[src/rtl/wb_pkg.sv]
// Shared types and constants for the register-file write-back stage.
// Holds the buffer entry layout and the source-select encoding.
package wb_pkg;

    localparam int DATA_W     = 16;
    localparam int ADDR_W     = 4;
    localparam int FIFO_DEPTH = 2;

    localparam logic [ADDR_W-1:0] ZERO_REG = 4'd0;

    typedef struct packed {
        logic              valid;
        logic [ADDR_W-1:0] addr;
        logic [DATA_W-1:0] data;
    } wb_entry_t;

    localparam wb_entry_t EMPTY_ENTRY = '{valid: 1'b0, addr: 4'd0, data: 16'd0};

    typedef enum logic [1:0] {
        SRC_NONE = 2'd0,
        SRC_ALU  = 2'd1,
        SRC_FIFO = 2'd2,
        SRC_MEM  = 2'd3
    } wb_src_e;

    function automatic logic addr_hit(input wb_entry_t e, input logic [ADDR_W-1:0] a);
        return e.valid && (e.addr == a);
    endfunction

endpackage

[src/rtl/wb_fifo2.sv]
// Two-entry memory write buffer: push, pop, address-match invalidate with
// compaction. slot0 is the head (oldest), slot1 the tail (newest when full).
module wb_fifo2
    import wb_pkg::*;
(
    input  logic              clk,
    input  logic              nClear,
    input  logic              push,
    input  logic [ADDR_W-1:0] push_addr,
    input  logic [DATA_W-1:0] push_data,
    input  logic              pop,
    input  logic              inv,
    input  logic [ADDR_W-1:0] inv_addr,
    output logic [1:0]        count,
    output wb_entry_t         head,
    output wb_entry_t         tail
);

    wb_entry_t slot0_r;
    wb_entry_t slot1_r;
    wb_entry_t kept0_s;
    wb_entry_t kept1_s;
    wb_entry_t pack0_s;
    wb_entry_t pack1_s;
    wb_entry_t nxt0_s;
    wb_entry_t nxt1_s;
    wb_entry_t push_ent_s;

    assign push_ent_s = '{valid: 1'b1, addr: push_addr, data: push_data};

    // Remove entries: either the popped head or every entry hit by an ALU write.
    always_comb begin
        kept0_s = slot0_r;
        kept1_s = slot1_r;
        if (inv) begin
            kept0_s = addr_hit(slot0_r, inv_addr) ? EMPTY_ENTRY : slot0_r;
            kept1_s = addr_hit(slot1_r, inv_addr) ? EMPTY_ENTRY : slot1_r;
        end else if (pop) begin
            kept0_s = slot1_r;
            kept1_s = EMPTY_ENTRY;
        end else begin
            kept0_s = slot0_r;
            kept1_s = slot1_r;
        end
    end

    // A surviving tail slides into the head slot so slot0 is always the oldest.
    assign pack0_s = kept0_s.valid ? kept0_s : kept1_s;
    assign pack1_s = kept0_s.valid ? kept1_s : EMPTY_ENTRY;

    // Append the new write behind whatever survived.
    always_comb begin
        nxt0_s = pack0_s;
        nxt1_s = pack1_s;
        if (push && !pack0_s.valid) begin
            nxt0_s = push_ent_s;
        end else if (push) begin
            nxt1_s = push_ent_s;
        end else begin
            nxt0_s = pack0_s;
            nxt1_s = pack1_s;
        end
    end

    // Buffer storage.
    always_ff @(posedge clk) begin
        if (!nClear) begin
            slot0_r <= EMPTY_ENTRY;
            slot1_r <= EMPTY_ENTRY;
        end else begin
            slot0_r <= nxt0_s;
            slot1_r <= nxt1_s;
        end
    end

    assign count = {1'b0, slot0_r.valid} + {1'b0, slot1_r.valid};
    assign head  = slot0_r;
    assign tail  = slot1_r;

endmodule

[src/rtl/rf_writeback.sv]
// Write-back arbiter (ALU over buffered memory loads) and operand bypass for
// the 16x16 register file. Define RF_WB_FWD_EN to forward pending writes.
module rf_writeback
    import wb_pkg::*;
(
    input  logic              clk,
    input  logic              nClear,
    input  logic              alu_valid,
    input  logic [ADDR_W-1:0] alu_addr,
    input  logic [DATA_W-1:0] alu_data,
    input  logic              mem_valid,
    output logic              mem_ready,
    input  logic [ADDR_W-1:0] mem_addr,
    input  logic [DATA_W-1:0] mem_data,
    output logic              wb_load,
    output logic [ADDR_W-1:0] wb_addr,
    output logic [DATA_W-1:0] wb_data,
    input  logic [ADDR_W-1:0] rd_addr_a,
    input  logic [ADDR_W-1:0] rd_addr_b,
    input  logic [DATA_W-1:0] rf_a,
    input  logic [DATA_W-1:0] rf_b,
    output logic [DATA_W-1:0] opnd_a,
    output logic [DATA_W-1:0] opnd_b,
    output logic              hazard
);

    logic [1:0]        fifo_count_s;
    wb_entry_t         fifo_head_s;
    wb_entry_t         fifo_tail_s;
    logic              alu_wr_s;
    logic              mem_wr_s;
    logic              mem_squash_s;
    logic              fifo_push_s;
    logic              fifo_pop_s;
    wb_src_e           src_s;
    logic              wb_load_r;
    logic [ADDR_W-1:0] wb_addr_r;
    logic [DATA_W-1:0] wb_data_r;

    // Ready reflects the count at the start of the cycle; a same-cycle pop does not help.
    assign mem_ready    = nClear && (fifo_count_s < 2'(FIFO_DEPTH));
    assign alu_wr_s     = alu_valid && (alu_addr != ZERO_REG);
    assign mem_wr_s     = mem_valid && mem_ready && (mem_addr != ZERO_REG);
    assign mem_squash_s = alu_wr_s && (mem_addr == alu_addr);

    // Output-register source priority: ALU, buffered head, direct memory bypass.
    always_comb begin
        if (alu_wr_s) begin
            src_s = SRC_ALU;
        end else if (fifo_head_s.valid) begin
            src_s = SRC_FIFO;
        end else if (mem_wr_s) begin
            src_s = SRC_MEM;
        end else begin
            src_s = SRC_NONE;
        end
    end

    assign fifo_pop_s  = (src_s == SRC_FIFO);
    assign fifo_push_s = mem_wr_s && (src_s != SRC_MEM) && !mem_squash_s;

    wb_fifo2 u_fifo (
        .clk       (clk),
        .nClear    (nClear),
        .push      (fifo_push_s),
        .push_addr (mem_addr),
        .push_data (mem_data),
        .pop       (fifo_pop_s),
        .inv       (alu_wr_s),
        .inv_addr  (alu_addr),
        .count     (fifo_count_s),
        .head      (fifo_head_s),
        .tail      (fifo_tail_s)
    );

    // Register-file write port; address and data hold when no write is issued.
    always_ff @(posedge clk) begin
        if (!nClear) begin
            wb_load_r <= 1'b0;
            wb_addr_r <= 4'd0;
            wb_data_r <= 16'd0;
        end else begin
            case (src_s)
                SRC_ALU: begin
                    wb_load_r <= 1'b1;
                    wb_addr_r <= alu_addr;
                    wb_data_r <= alu_data;
                end
                SRC_FIFO: begin
                    wb_load_r <= 1'b1;
                    wb_addr_r <= fifo_head_s.addr;
                    wb_data_r <= fifo_head_s.data;
                end
                SRC_MEM: begin
                    wb_load_r <= 1'b1;
                    wb_addr_r <= mem_addr;
                    wb_data_r <= mem_data;
                end
                default: begin
                    wb_load_r <= 1'b0;
                end
            endcase
        end
    end

    assign wb_load = wb_load_r;
    assign wb_addr = wb_addr_r;
    assign wb_data = wb_data_r;

`ifdef RF_WB_FWD_EN
    function automatic logic [DATA_W-1:0] fwd_lookup(
        input logic [ADDR_W-1:0] r,
        input logic [DATA_W-1:0] rf_val,
        input wb_entry_t         tail_e,
        input wb_entry_t         head_e,
        input logic              ld,
        input logic [ADDR_W-1:0] wa,
        input logic [DATA_W-1:0] wd
    );
        if (r == ZERO_REG) begin
            return 16'h0000;
        end else if (addr_hit(tail_e, r)) begin
            return tail_e.data;
        end else if (addr_hit(head_e, r)) begin
            return head_e.data;
        end else if (ld && (wa == r)) begin
            return wd;
        end else begin
            return rf_val;
        end
    endfunction

    assign opnd_a = fwd_lookup(rd_addr_a, rf_a, fifo_tail_s, fifo_head_s, wb_load_r, wb_addr_r, wb_data_r);
    assign opnd_b = fwd_lookup(rd_addr_b, rf_b, fifo_tail_s, fifo_head_s, wb_load_r, wb_addr_r, wb_data_r);
    assign hazard = 1'b0;
`else
    function automatic logic pending_hit(
        input logic [ADDR_W-1:0] r,
        input wb_entry_t         tail_e,
        input wb_entry_t         head_e,
        input logic              ld,
        input logic [ADDR_W-1:0] wa
    );
        return (r != ZERO_REG) &&
               (addr_hit(tail_e, r) || addr_hit(head_e, r) || (ld && (wa == r)));
    endfunction

    assign opnd_a = (rd_addr_a == ZERO_REG) ? 16'h0000 : rf_a;
    assign opnd_b = (rd_addr_b == ZERO_REG) ? 16'h0000 : rf_b;
    assign hazard = pending_hit(rd_addr_a, fifo_tail_s, fifo_head_s, wb_load_r, wb_addr_r) ||
                    pending_hit(rd_addr_b, fifo_tail_s, fifo_head_s, wb_load_r, wb_addr_r);
`endif

endmodule

[config.mk]
export PLATFORM = ihp-sg13g2
export DESIGN_NAME = rf_writeback
export DESIGN_NICKNAME = d
export VERILOG_FILES = /design/src/rtl/wb_pkg.sv /design/src/rtl/wb_fifo2.sv /design/src/rtl/rf_writeback.sv
export SDC_FILE = /design/constraint.sdc
export NUM_CORES = 1
export LEC_CHECK = 0
export BUFFER_PORTS_ARGS = -buffer_cell sg13g2_buf_2
export CAP_MARGIN = 5
export CORE_MARGIN = 18
export CORE_UTILIZATION = 40
export CTS_CLUSTER_DIAMETER = 150
export CTS_CLUSTER_SIZE = 5
export DETAILED_ROUTE_END_ITERATION = 12
export PLACE_DENSITY = 0.65
export SLEW_MARGIN = 20
export SYNTH_ARGS = -nofsm -noshare
export SYNTH_HDL_FRONTEND = slang
export SYNTH_SLANG_ARGS = --single-unit
[constraint.sdc]
create_clock -name clk -period 5.19 [get_ports clk]
set_clock_uncertainty 0.2 [all_clocks]
set_input_delay 0.7785 -clock clk [delete_from_list [all_inputs] [get_ports clk]]
set_output_delay 0.7785 -clock clk [all_outputs]
set_load 0.02 [all_outputs]
==> run_results.csv, run 1 <==
group,metric,value,unit
placement,post-place-cells,638,
clocking,clock-sinks,63,
sta,setup_slack,2.54,ns
sta,fin_crit,2.65,ns
logic_synthesis,yosys_warnings,1,
hold_path,hold_path_class,"flop to flop",
floorplan,fp.dieH,168,µm
sta,worst_slew_pin_slew,0.407,ns
worst_setup_path,critical_path.endpoint_type,"primary output",
finish,fillerInstances,969,
finish,final-seq-area,3090,µm²
sta,slew-limit-headroom,0.838,
logic_synthesis,ys_seq_area_frac,0.445,
worst_setup_path,cp_max_fo,8,
worst_setup_path,cp-start-kind,"input pin",
clocking,cts_hold_buffers,0,
finish,final_layout_size_suffix_gt1_frac,0.238,
floorplan,rows,34,
logic_synthesis,yosysTopAreaCellShare,0.445,
drt,route.metal3.wl,8250,µm
drt,drc,0,
clocking,post-cts-setup-buffers,0,
floorplan,die-area,28100,µm²
power_and_ir_drop,ir_drop,2.96,mV
logic_synthesis,synth_top_area_cell,"dfrbpq_1",
drt,detail_route.iter0.violations,250,
clocking,htree_levels,4,
sta,final-hold-violation-count,0,
floorplan,tap_cells,0,
finish,instances_no_fill,656,
drt,firstDrtPassIters,4,
grt,grt_pass1_vias,3851,
placement,dpl.hpwl,13900,µm
drt,post_drt_wl_per_cell,26.3,µm
power_and_ir_drop,power_density,139,nW/µm²
placement,dpl_worst_slack,2.40,ns
logic_synthesis,yosys_register_bits,63,
hold_path,min_from,"u_fifo.tail[4]$_SDFF_PN0_",
clocking,clockRootBuffer,"buf_4",
drt,ant_nets,0,
power_and_ir_drop,leakagePower,547,nW
sta,drv_fanout,1,
logic_synthesis,synthTopCellsByArea,"dfrbpq_1, a22oi_1, o21ai_1, a221oi_1, xor2_1",
clocking,postCtsResizedCells,0,
sta,finalSetupTns,0,ns
drt,vias,3713,
worst_setup_path,crit_start,"rd_addr_a[2]",
placement,gp_congestion,0.621,
floorplan,die-width,168,µm
logic_synthesis,syn_inst,449,
clocking,cts_made_buffers,17,
grt,grt_pass1_wl,26400,µm
placement,dpl-instance-area,8430,µm²
worst_setup_path,slowest_delay,0.25,ns
floorplan,pin_count,139,
sta,max_freq,378,MHz
finish,multi_input_area,3240,µm²
run,drv_cap,0,
clocking,tritoncts,"done",
grt,grt_max_degree,17,
worst_setup_path,path_cells,"buf_2 -> nor4_1 -> buf_1 -> buf_1 -> nor2b_1 -> buf_2",
run_status,violations,"fanout limit",
sta,fin_crit_sh,0.510,
grt,grt_overflow_total,0,
sta,rsz0062_at_grt,"false",
drt,wl,17300,µm
drt,wl_metal4,596,µm
finish,syn2layout_area_growth,27.1,%
grt,antenna_found_initial,0,
worst_setup_path,cp_slowest_cell,"nor4_1",
logic_synthesis,synth_area_per_cell,15.5,µm²
finish,antenna_cells,0,
clocking,path_clk_slew,0.03,ns
placement,port_buffers,138,
finish,final_common_cell,"buf_2",
run_status,status,"finished with violations",
clocking,cts_max_path_buffers,2,
finish,final_cell_mix,"buf_2, dfrbpq_1, tiehi, o21ai_1, a22oi_1",
logic_synthesis,synth_area,6940,µm²
floorplan,initial_core_util,0.412,
logic_synthesis,synth_cell_types,28,
clocking,clock_latency,0.34,ns
worst_setup_path,arrival,1.67,ns
drt,drt-vias-per-instance,5.66,
drt,wirelength_metal2,8410,µm
sta,finalSetupViolCount,0,
worst_setup_path,rr_startpoint,"u_fifo.tail[20]$_SDFF_PN0_",
floorplan,fp.coreArea,16800,µm²
worst_setup_path,worstPathRequired,4.21,ns
grt,gr-usage-all-layers,0.0833,
finish,fin_area,8830,µm²
worst_setup_path,worstSetupPathType,"input pin to primary output",
finish,fin_nets,741,
sta,slew_violations,0,
[cell families after synthesis]
group	after synthesis	synth area share
DFF	63	0.445
and+or+nand+nor	152	0.202
AOI/OAI and AO/OA	128	0.195
other	1	0.00105
buffers and inverters	72	0.0883
xor gates and xnor gates	33	0.0690
[critical path, delay by kind of cell]
family / cells / cell delay (ns)
buf+inv: 4 / 0.57
simple gates: 2 / 0.31
[stage by stage]
| stage | hold slack [ns] | util | power (mW) |
|---|---|---|---|
| 2_1_floorplan | 0.0769 | - | 0.797 |
| 3_3_place_gp | 0.0853 | 0.501 | 0.860 |
| 3_5_place_dp | 0.0854 | 0.501 | 0.862 |
| 4_1_cts | 0.0965 | 0.524 | 1.23 |
| 5_1_grt | 0.108 | 0.524 | 1.27 |
| 6_report | 0.0963 | 0.524 | 1.23 |
[Yosys cell counts]
| cell type | number |
|---|---|
| a21o_1 | 2 |
| a21oi_1 | 23 |
| a221oi_1 | 21 |
| a22oi_1 | 41 |
| and2_1 | 4 |
| and3_1 | 19 |
| and4_1 | 1 |
| buf_1 | 22 |
| buf_2 | 15 |
| buf_4 | 8 |
| buf_8 | 3 |
| dfrbpq_1 | 63 |
| inv_1 | 24 |
| nand2_1 | 27 |
| nand2_2 | 1 |
| nand2b_1 | 9 |
| nand3_1 | 10 |
| nand3b_1 | 1 |
| nand4_1 | 6 |
| nor2_1 | 25 |
| nor2b_1 | 33 |
| nor3_1 | 8 |
| nor4_1 | 5 |
| o21ai_1 | 41 |
| or4_1 | 3 |
| tiehi | 1 |
| xnor2_1 | 12 |
| xor2_1 | 21 |
[metal layers]
layer / track usage / share of wire
Metal2: 0.196 / 0.49
Metal3: 0.143 / 0.48
Metal4: 0.000812 / 0.035
Metal5: 0 / 0
[worst paths after layout]
check | slack [ns] | cells past startpoint | end
max | 2.54 | 6 | opnd_a[8]
max reg2reg | 3.10 | 9 | u_fifo.head[4]$_SDFFE_PN0P_
min | 0.1 | 2 | u_fifo.head[4]$_SDFFE_PN0P_
min reg2reg | 0.1 | 2 | u_fifo.head[4]$_SDFFE_PN0P_
[registers in the layout (all words and copies together), names as in the netlist]
name and count:
u_fifo.head 21, u_fifo.tail 21, wb_addr 4, wb_data 16, wb_load 1
[report_power, final]
| group | switching [mW] | internal (mW) |
|---|---|---|
| combinational | 0.0913 | 0.0653 |
| sequential | 0.0122 | 0.687 |
| clock | 0.136 | 0.233 |
| total | 0.239 | 0.985 |
[cell type report]
| type | count | share of cell area |
|---|---|---|
| clock buffer | 17 | 0.0444 |
| clock inverter | 1 | 0.000617 |
| inverter | 24 | 0.0148 |
| multi-input combinational | 313 | 0.367 |
| sequential | 63 | 0.350 |
| tie | 63 | 0.0518 |
| timing repair buffer | 175 | 0.172 |
Note: power is estimated with default switching activity, not from simulation.
==> run 2: changes to the inputs <==
ABC_AREA = 1   (was default)
clock period = 2.4 ns   (was 5.19 ns; I/O delays follow)
==> run 2 against run 1 <==
Compared with the run above:
- the flow still finishes with violations (fanout limit)
- synthesized cell count increased by 38%
- sequential share of layout area decreased by 5.8 points
- non-clock buffer count increased by 23
- highest routed layer unchanged
- global-route usage increased by 0.49 points
==> run_results.csv, run 2 <==
group,metric,value,unit
run_status,status,"finished with violations",
run_status,violations,"fanout limit",
power_and_ir_drop,seq_power_share,0.461,
placement,dpl-instance-area,9830,µm²
placement,dpl.hpwl,17500,µm
logic_synthesis,yosys_register_bits,63,
finish,final-seq-area,3090,µm²
logic_synthesis,synth_area,8400,µm²
power_and_ir_drop,leakagePower,692,nW
floorplan,initial_core_util,0.405,
logic_synthesis,synth_cell_types,27,
clocking,clock-sinks,63,
finish,final_cell_mix,"buf_2, nand2_1, nor2_1, dfrbpq_1, tiehi",
power_and_ir_drop,internal_power,2.64,mW
clocking,path_clk_slew,0.03,ns
worst_setup_path,cp_slowest_cell,"dfrbpq_1",
drt,drc,0,
grt,grt_pass1_wl,33400,µm
hold_path,hold_path_class,"input pin to flop",
clocking,cts_made_buffers,17,
power_and_ir_drop,p_comb_frac,0.120,
sta,max_freq,508,MHz
run,drv_cap,0,
sta,slew_violations,0,
logic_synthesis,synthTopCellsByArea,"dfrbpq_1, nand2_1, nor2_1, a21oi_1, o21ai_1",
worst_setup_path,path_cells,"xnor2_1 -> nand2_2 -> nor2_2 -> nor2_2 -> nor2b_2 -> buf_1 -> buf_1 -> buf_1 -> nand2_1 -> o21ai_1 -> nand2_1 -> a21oi_1",
worst_setup_path,worstReg2RegEnd,"u_fifo.head[9]$_SDFFE_PN0P_",
floorplan,fp.coreArea,20800,µm²
floorplan,pin_count,139,
finish,antenna_cells,0,
drt,wl,21600,µm
logic_synthesis,synthTopCellsByCount,"nand2_1, nor2_1, dfrbpq_1, a21oi_1, o21ai_1",
sta,slew-limit-headroom,0.828,
worst_setup_path,worst-r2r-setup-slack,0.43,ns
power_and_ir_drop,power_density,310,nW/µm²
logic_synthesis,synth_top_area_cell,"dfrbpq_1",
grt,grt_overflow_total,0,
sta,rsz0062_at_grt,"false",
logic_synthesis,syn_inst,618,
sta,worst_slew_pin_slew,0.432,ns
logic_synthesis,synth_ff_type,"dfrbpq_1",
drt,vias,4882,
clocking,htree_levels,4,
sta,drv_fanout,1,
floorplan,die-area,32700,µm²
worst_setup_path,cp_max_fo,8,
clocking,clockRootBuffer,"buf_8",
logic_synthesis,yosysMostFrequentCell,"nand2_1",
hold_path,min_to,"wb_data[14]$_SDFFE_PN0P_",
clocking,postCtsResizedCells,0,
power_and_ir_drop,power_frac_clock,0.419,
worst_setup_path,worstPathRequired,2.36,ns
sta,finalSetupViolCount,0,
worst_setup_path,r2r_cells,12,
power_and_ir_drop,netSwitchingPower,0.647,mW
power_and_ir_drop,ir_drop,10.2,mV
logic_synthesis,synth_area_per_cell,13.6,µm²
floorplan,die-width,181,µm
finish,fin_nets,922,
worst_setup_path,rr_startpoint,"u_fifo.head[16]$_SDFFE_PN0P_",
clocking,cts_max_path_buffers,2,
power_and_ir_drop,swShare,0.197,
grt,grt_pass1_vias,4866,
drt,detail_route.iter0.violations,311,
placement,gp_congestion,0.614,
drt,firstDrtPassIters,4,
drt,post_drt_wl_per_cell,25.9,µm
floorplan,fp.dieH,181,µm
grt,grt_max_degree,17,
finish,multi_input_area,4440,µm²
logic_synthesis,yosysTopAreaCellShare,0.368,
finish,fillerInstances,1242,
drt,ant_nets,0,
floorplan,tap_cells,0,
hold_path,min_from,"alu_data[14]",
sta,final-hold-violation-count,0,
grt,gr-usage-all-layers,0.0883,
finish,syn2layout_area_growth,26.1,%
finish,fin_area,10600,µm²
sta,fin_crit_sh,0.821,
clocking,post-cts-setup-buffers,0,
grt,antenna_found_initial,0,
sta,finalSetupTns,0,ns
worst_setup_path,arrival,1.93,ns
clocking,tritoncts,"done",
finish,final_layout_size_suffix_gt1_frac,0.250,
hold_path,min_delay_path_depth,3,
placement,port_buffers,138,
floorplan,rows,38,
worst_setup_path,slowest_delay,0.29,ns
drt,drt-vias-per-instance,5.83,
clocking,cts_hold_buffers,0,
worst_setup_path,path_common_cell,"buf_1",
finish,final_common_cell,"buf_2",
sta,fin_crit,1.97,ns
logic_synthesis,ys_seq_area_frac,0.368,
worst_setup_path,worstSetupPathType,"flop to flop",
clocking,clock_latency,0.29,ns
worst_setup_path,critical_path.endpoint_type,"flop",
logic_synthesis,yosys_warnings,1,
worst_setup_path,cp-start-kind,"flop",
## run 2: kinds of logic (layout without fill, tap and decap cells)
group,count (synthesis),after routing,share of synthesized area
xor+xnor,22,22,0.0380
flops,63,63,0.368
simple gates,299,299,0.304
buf+inv,86,243,0.103
compound gates,147,147,0.187
other cells,1,63,0.000864
## run 2: stage by stage
stage          power (mW)  setup slack (ns)   util  instances  hold WS (ns)
2_1_floorplan        1.77             0.811      -        680         0.110
3_3_place_gp         1.91             0.332  0.474        819         0.102
3_5_place_dp         1.92             0.273  0.474        819         0.111
4_1_cts              3.31             0.455  0.510        837        0.0287
5_1_grt              3.40             0.256  0.510        837        0.0243
6_report             3.29             0.430  0.510        837        0.0454
## run 2: worst max-delay path: cells and delay by family, from the launching register on
kind | cells | cell delay, ns
simple gates | 6 | 0.50
xor+xnor | 1 | 0.16
compound gates | 2 | 0.15
buf+inv | 3 | 0.53
flops | 1 | 0.29
## run 2: power groups by stage
stage          sequential, mW  combinational [mW]  clock, mW
3_5_place_dp             1.53               0.392          0
5_1_grt                  1.52               0.434       1.44
3_3_place_gp             1.53               0.387          0
6_report                 1.52               0.394       1.38
2_1_floorplan            1.54               0.229          0
4_1_cts                  1.52               0.394       1.40
## run 2: worst max-delay path by stage
stage / from / slack (ns) / to
after floorplan: alu_addr[3] / 0.81 / u_fifo.head[8]$_SDFFE_PN0P_
after global placement: alu_addr[3] / 0.33 / u_fifo.head[8]$_SDFFE_PN0P_
after detailed placement: alu_addr[3] / 0.27 / u_fifo.head[8]$_SDFFE_PN0P_
after CTS: u_fifo.head[16]$_SDFFE_PN0P_ / 0.45 / u_fifo.head[9]$_SDFFE_PN0P_
after global routing: u_fifo.head[16]$_SDFFE_PN0P_ / 0.26 / u_fifo.head[9]$_SDFFE_PN0P_
final: u_fifo.head[16]$_SDFFE_PN0P_ / 0.43 / u_fifo.head[9]$_SDFFE_PN0P_
## run 2: routing by layer
| layer | vias up | wire [µm] | track usage |
|---|---|---|---|
| Metal5 | - | 0 | 0 |
| Metal4 | 0 | 887 | 0.00150 |
| Metal3 | 153 | 10300 | 0.146 |
| Metal2 | 2208 | 10400 | 0.214 |
| Metal1 | 2521 | - | - |
## run 2: area by class of cell
class                      instances  share of cell area
multi-input combinational        468               0.419
sequential                        63               0.292
timing repair buffer             198               0.160
clock buffer                      17              0.0708
tie                               63              0.0432
inverter                          27              0.0142
clock inverter                     1            0.000514
==> run 3: changes to the inputs <==
ABC_AREA = 0   (was 1)
PLACE_DENSITY = 0.68   (was 0.65)
clock period = 1.8 ns   (was 2.4 ns; I/O delays follow)
==> run 3 against run 2 <==
Compared with the run above:
- largest power group unchanged
- the run still ends with fanout limit unresolved
- worst hold slack better by 0.011 ns
- via count down 17%
- critical endpoint is now hazard
- flip-flop and latch count unchanged
- largest cell class unchanged
- cell area down 5.6%
- count of clock-buffer cells in the layout unchanged
- non-clock buffer count up 56
- global-route usage down 0.089 points
==> run_results.csv, run 3 (synthesized netlist as in run 1, its figures left out) <==
group,metric,value,unit
floorplan,tap_cells,0,
power_and_ir_drop,p_comb_frac,0.153,
finish,final_cell_mix,"buf_2, tiehi, dfrbpq_1, buf_1",
finish,fillerInstances,905,
worst_setup_path,path_cells,"xnor2_1 -> nand3_1 -> nor3_2 -> nor3_1 -> o21ai_1 -> buf_2",
sta,fin_crit_sh,0.965,
drt,ant_nets,0,
clocking,cts_made_buffers,17,
power_and_ir_drop,seq_power_share,0.559,
run,drv_cap,0,
floorplan,fp.coreArea,16800,µm²
sta,drv_fanout,1,
sta,worst_slew_pin_slew,0.422,ns
worst_setup_path,critPathBufInv,1,
grt,grt_pass1_wl,28200,µm
grt,antenna_found_initial,0,
drt,wl,18200,µm
finish,fin_nets,820,
hold_path,hold_path_class,"input pin to flop",
clocking,clock_latency,0.33,ns
grt,grt_pass1_vias,4175,
worst_setup_path,cp_slowest_cell,"dfrbpq_1",
power_and_ir_drop,power_density,361,nW/µm²
finish,final_common_cell,"buf_2",
placement,port_buffers,138,
power_and_ir_drop,internal_power,2.92,mW
finish,final_core_util,0.593,
floorplan,die-area,28100,µm²
clocking,cts_max_path_buffers,2,
worst_setup_path,worstPathRequired,1.33,ns
placement,dpl-instance-area,8910,µm²
floorplan,fp.dieH,168,µm
power_and_ir_drop,netSwitchingPower,0.690,mW
finish,syn2layout_area_growth,43.9,%
finish,fin_area,9990,µm²
worst_setup_path,arrival,1.27,ns
sta,rsz0062_at_grt,"false",
finish,antenna_cells,0,
drt,wl_metal4,688,µm
power_and_ir_drop,leakagePower,497,nW
floorplan,die-width,168,µm
floorplan,initial_core_util,0.412,
drt,wirelength_metal2,9120,µm
power_and_ir_drop,finalPower,3.61,mW
clocking,tritoncts,"done",
clocking,clockRootBuffer,"buf_4",
clocking,path_clk_slew,0.03,ns
power_and_ir_drop,power_frac_clock,0.288,
drt,drc,0,
finish,instances_no_fill,735,
power_and_ir_drop,ir_drop,4.09,mV
power_and_ir_drop,swShare,0.191,
finish,final_layout_size_suffix_gt1_frac,0.261,
clocking,htree_levels,4,
worst_setup_path,path_delay_family,"simple AND/OR/NAND/NOR gates",
clocking,clock-sinks,63,
worst_setup_path,cp-start-kind,"flop",
placement,gp_congestion,0.628,
run_status,violations,"fanout limit",
floorplan,pin_count,139,
placement,dpl.hpwl,14700,µm
worst_setup_path,critical_path.endpoint_type,"primary output",
drt,firstDrtPassIters,4,
worst_setup_path,worstSetupPathType,"flop to primary output",
drt,drt-vias-per-instance,5.53,
sta,finalSetupViolCount,0,
sta,fin_crit,1.74,ns
drt,detail_route.iter0.violations,206,
worst_setup_path,cp_max_fo,5,
grt,gr-usage-all-layers,0.0874,
drt,vias,4068,
sta,slew_violations,0,
floorplan,rows,34,
sta,max_freq,576,MHz
sta,final-hold-violation-count,0,
worst_setup_path,slowest_delay,0.28,ns
drt,route.metal3.wl,8420,µm
grt,grt_max_degree,17,
placement,post-place-cells,677,
grt,grt_overflow_total,0,
drt,post_drt_wl_per_cell,24.8,µm
run_status,status,"finished with violations",
sta,slew-limit-headroom,0.832,
-- run 3: cell count changes in the layout (fill, tap and decap cells not counted), moves of 16 or more --
cell / change
nor2_2: -19
nor2_1: -54
dlygate4sd3_1: +38
and3_1: +18
buf_8: +24
a21oi_1: -20
buf_16: -16
nand2_1: -74
nand4_1: -28
-- run 3: metal layers --
layer	global-route usage	up-vias	share of wire
Metal5	0	-	0.00011
Metal3	0.144	131	0.46
Metal2	0.211	1802	0.50
Metal1	-	2133	-
Metal4	0.00211	2	0.038
-- run 3: final cells by class --
cell class / instances / area [µm²] / share of cell area
tie cells: 63 / 457 / 0.0458
multi-input cells: 313 / 3260 / 0.326
clock inverters: 1 / 5.44 / 0.000545
inverters: 24 / 131 / 0.0131
flip-flops and latches: 63 / 3090 / 0.310
clock buffers: 17 / 392 / 0.0392
repair buffers: 254 / 2650 / 0.266
-- run 3: power groups by stage --
stage          clock [mW]  combinational [mW]  sequential (mW)
6_report             1.04               0.552             2.02
5_1_grt              1.12               0.601             2.02
4_1_cts              1.07               0.543             2.02
3_5_place_dp            0               0.491             2.03
3_3_place_gp            0               0.486             2.03
2_1_floorplan           0               0.253             2.05
-- run 3: timing repair --
item	CTS	global route
resized for setup	0	11
pin swaps	0	2
setup endpoints to repair	1	21
setup buffers	0	5
hold buffers	38	0
endpoints found under the hold margin	39	0
-- run 3: metrics by stage --
step | TNS (ns) | hold WS [ns] | worst slack (ns)
floorplan | 0 | 0.0769 | 0.121
global placement | -1.17 | 0.0841 | -0.0923
detailed placement | -1.47 | 0.0877 | -0.103
CTS | 0 | 0.0308 | 0.000433
global route | 0 | 0.0388 | 0.00193
finish | 0 | 0.0561 | 0.0633
-- run 3: worst register-to-register path, stage delays in order (launching register included) --
cell,delay [ns]
dfrbpq_1,0.25
nand2_1,0.09
nand4_1,0.17
a221oi_1,0.17
buf_2,0.15
buf_1,0.13
buf_2,0.14
and3_1,0.13
a22oi_1,0.06
o21ai_1,0.05
-- run 3: path summary, 6_finish.rpt --
check | slack, ns | end | cells past startpoint | start
worst max-delay path | 0.06 | hazard | 6 | u_fifo.head[17]$_SDFFE_PN0P_
worst min register to register | 0.10 | u_fifo.head[12]$_SDFFE_PN0P_ | 2 | u_fifo.tail[12]$_SDFF_PN0_
worst min-delay path | 0.06 | wb_addr[1]$_SDFFE_PN0P_ | 3 | mem_addr[1]
worst max register to register | 0.12 | u_fifo.head[8]$_SDFFE_PN0P_ | 9 | u_fifo.tail[20]$_SDFF_PN0_
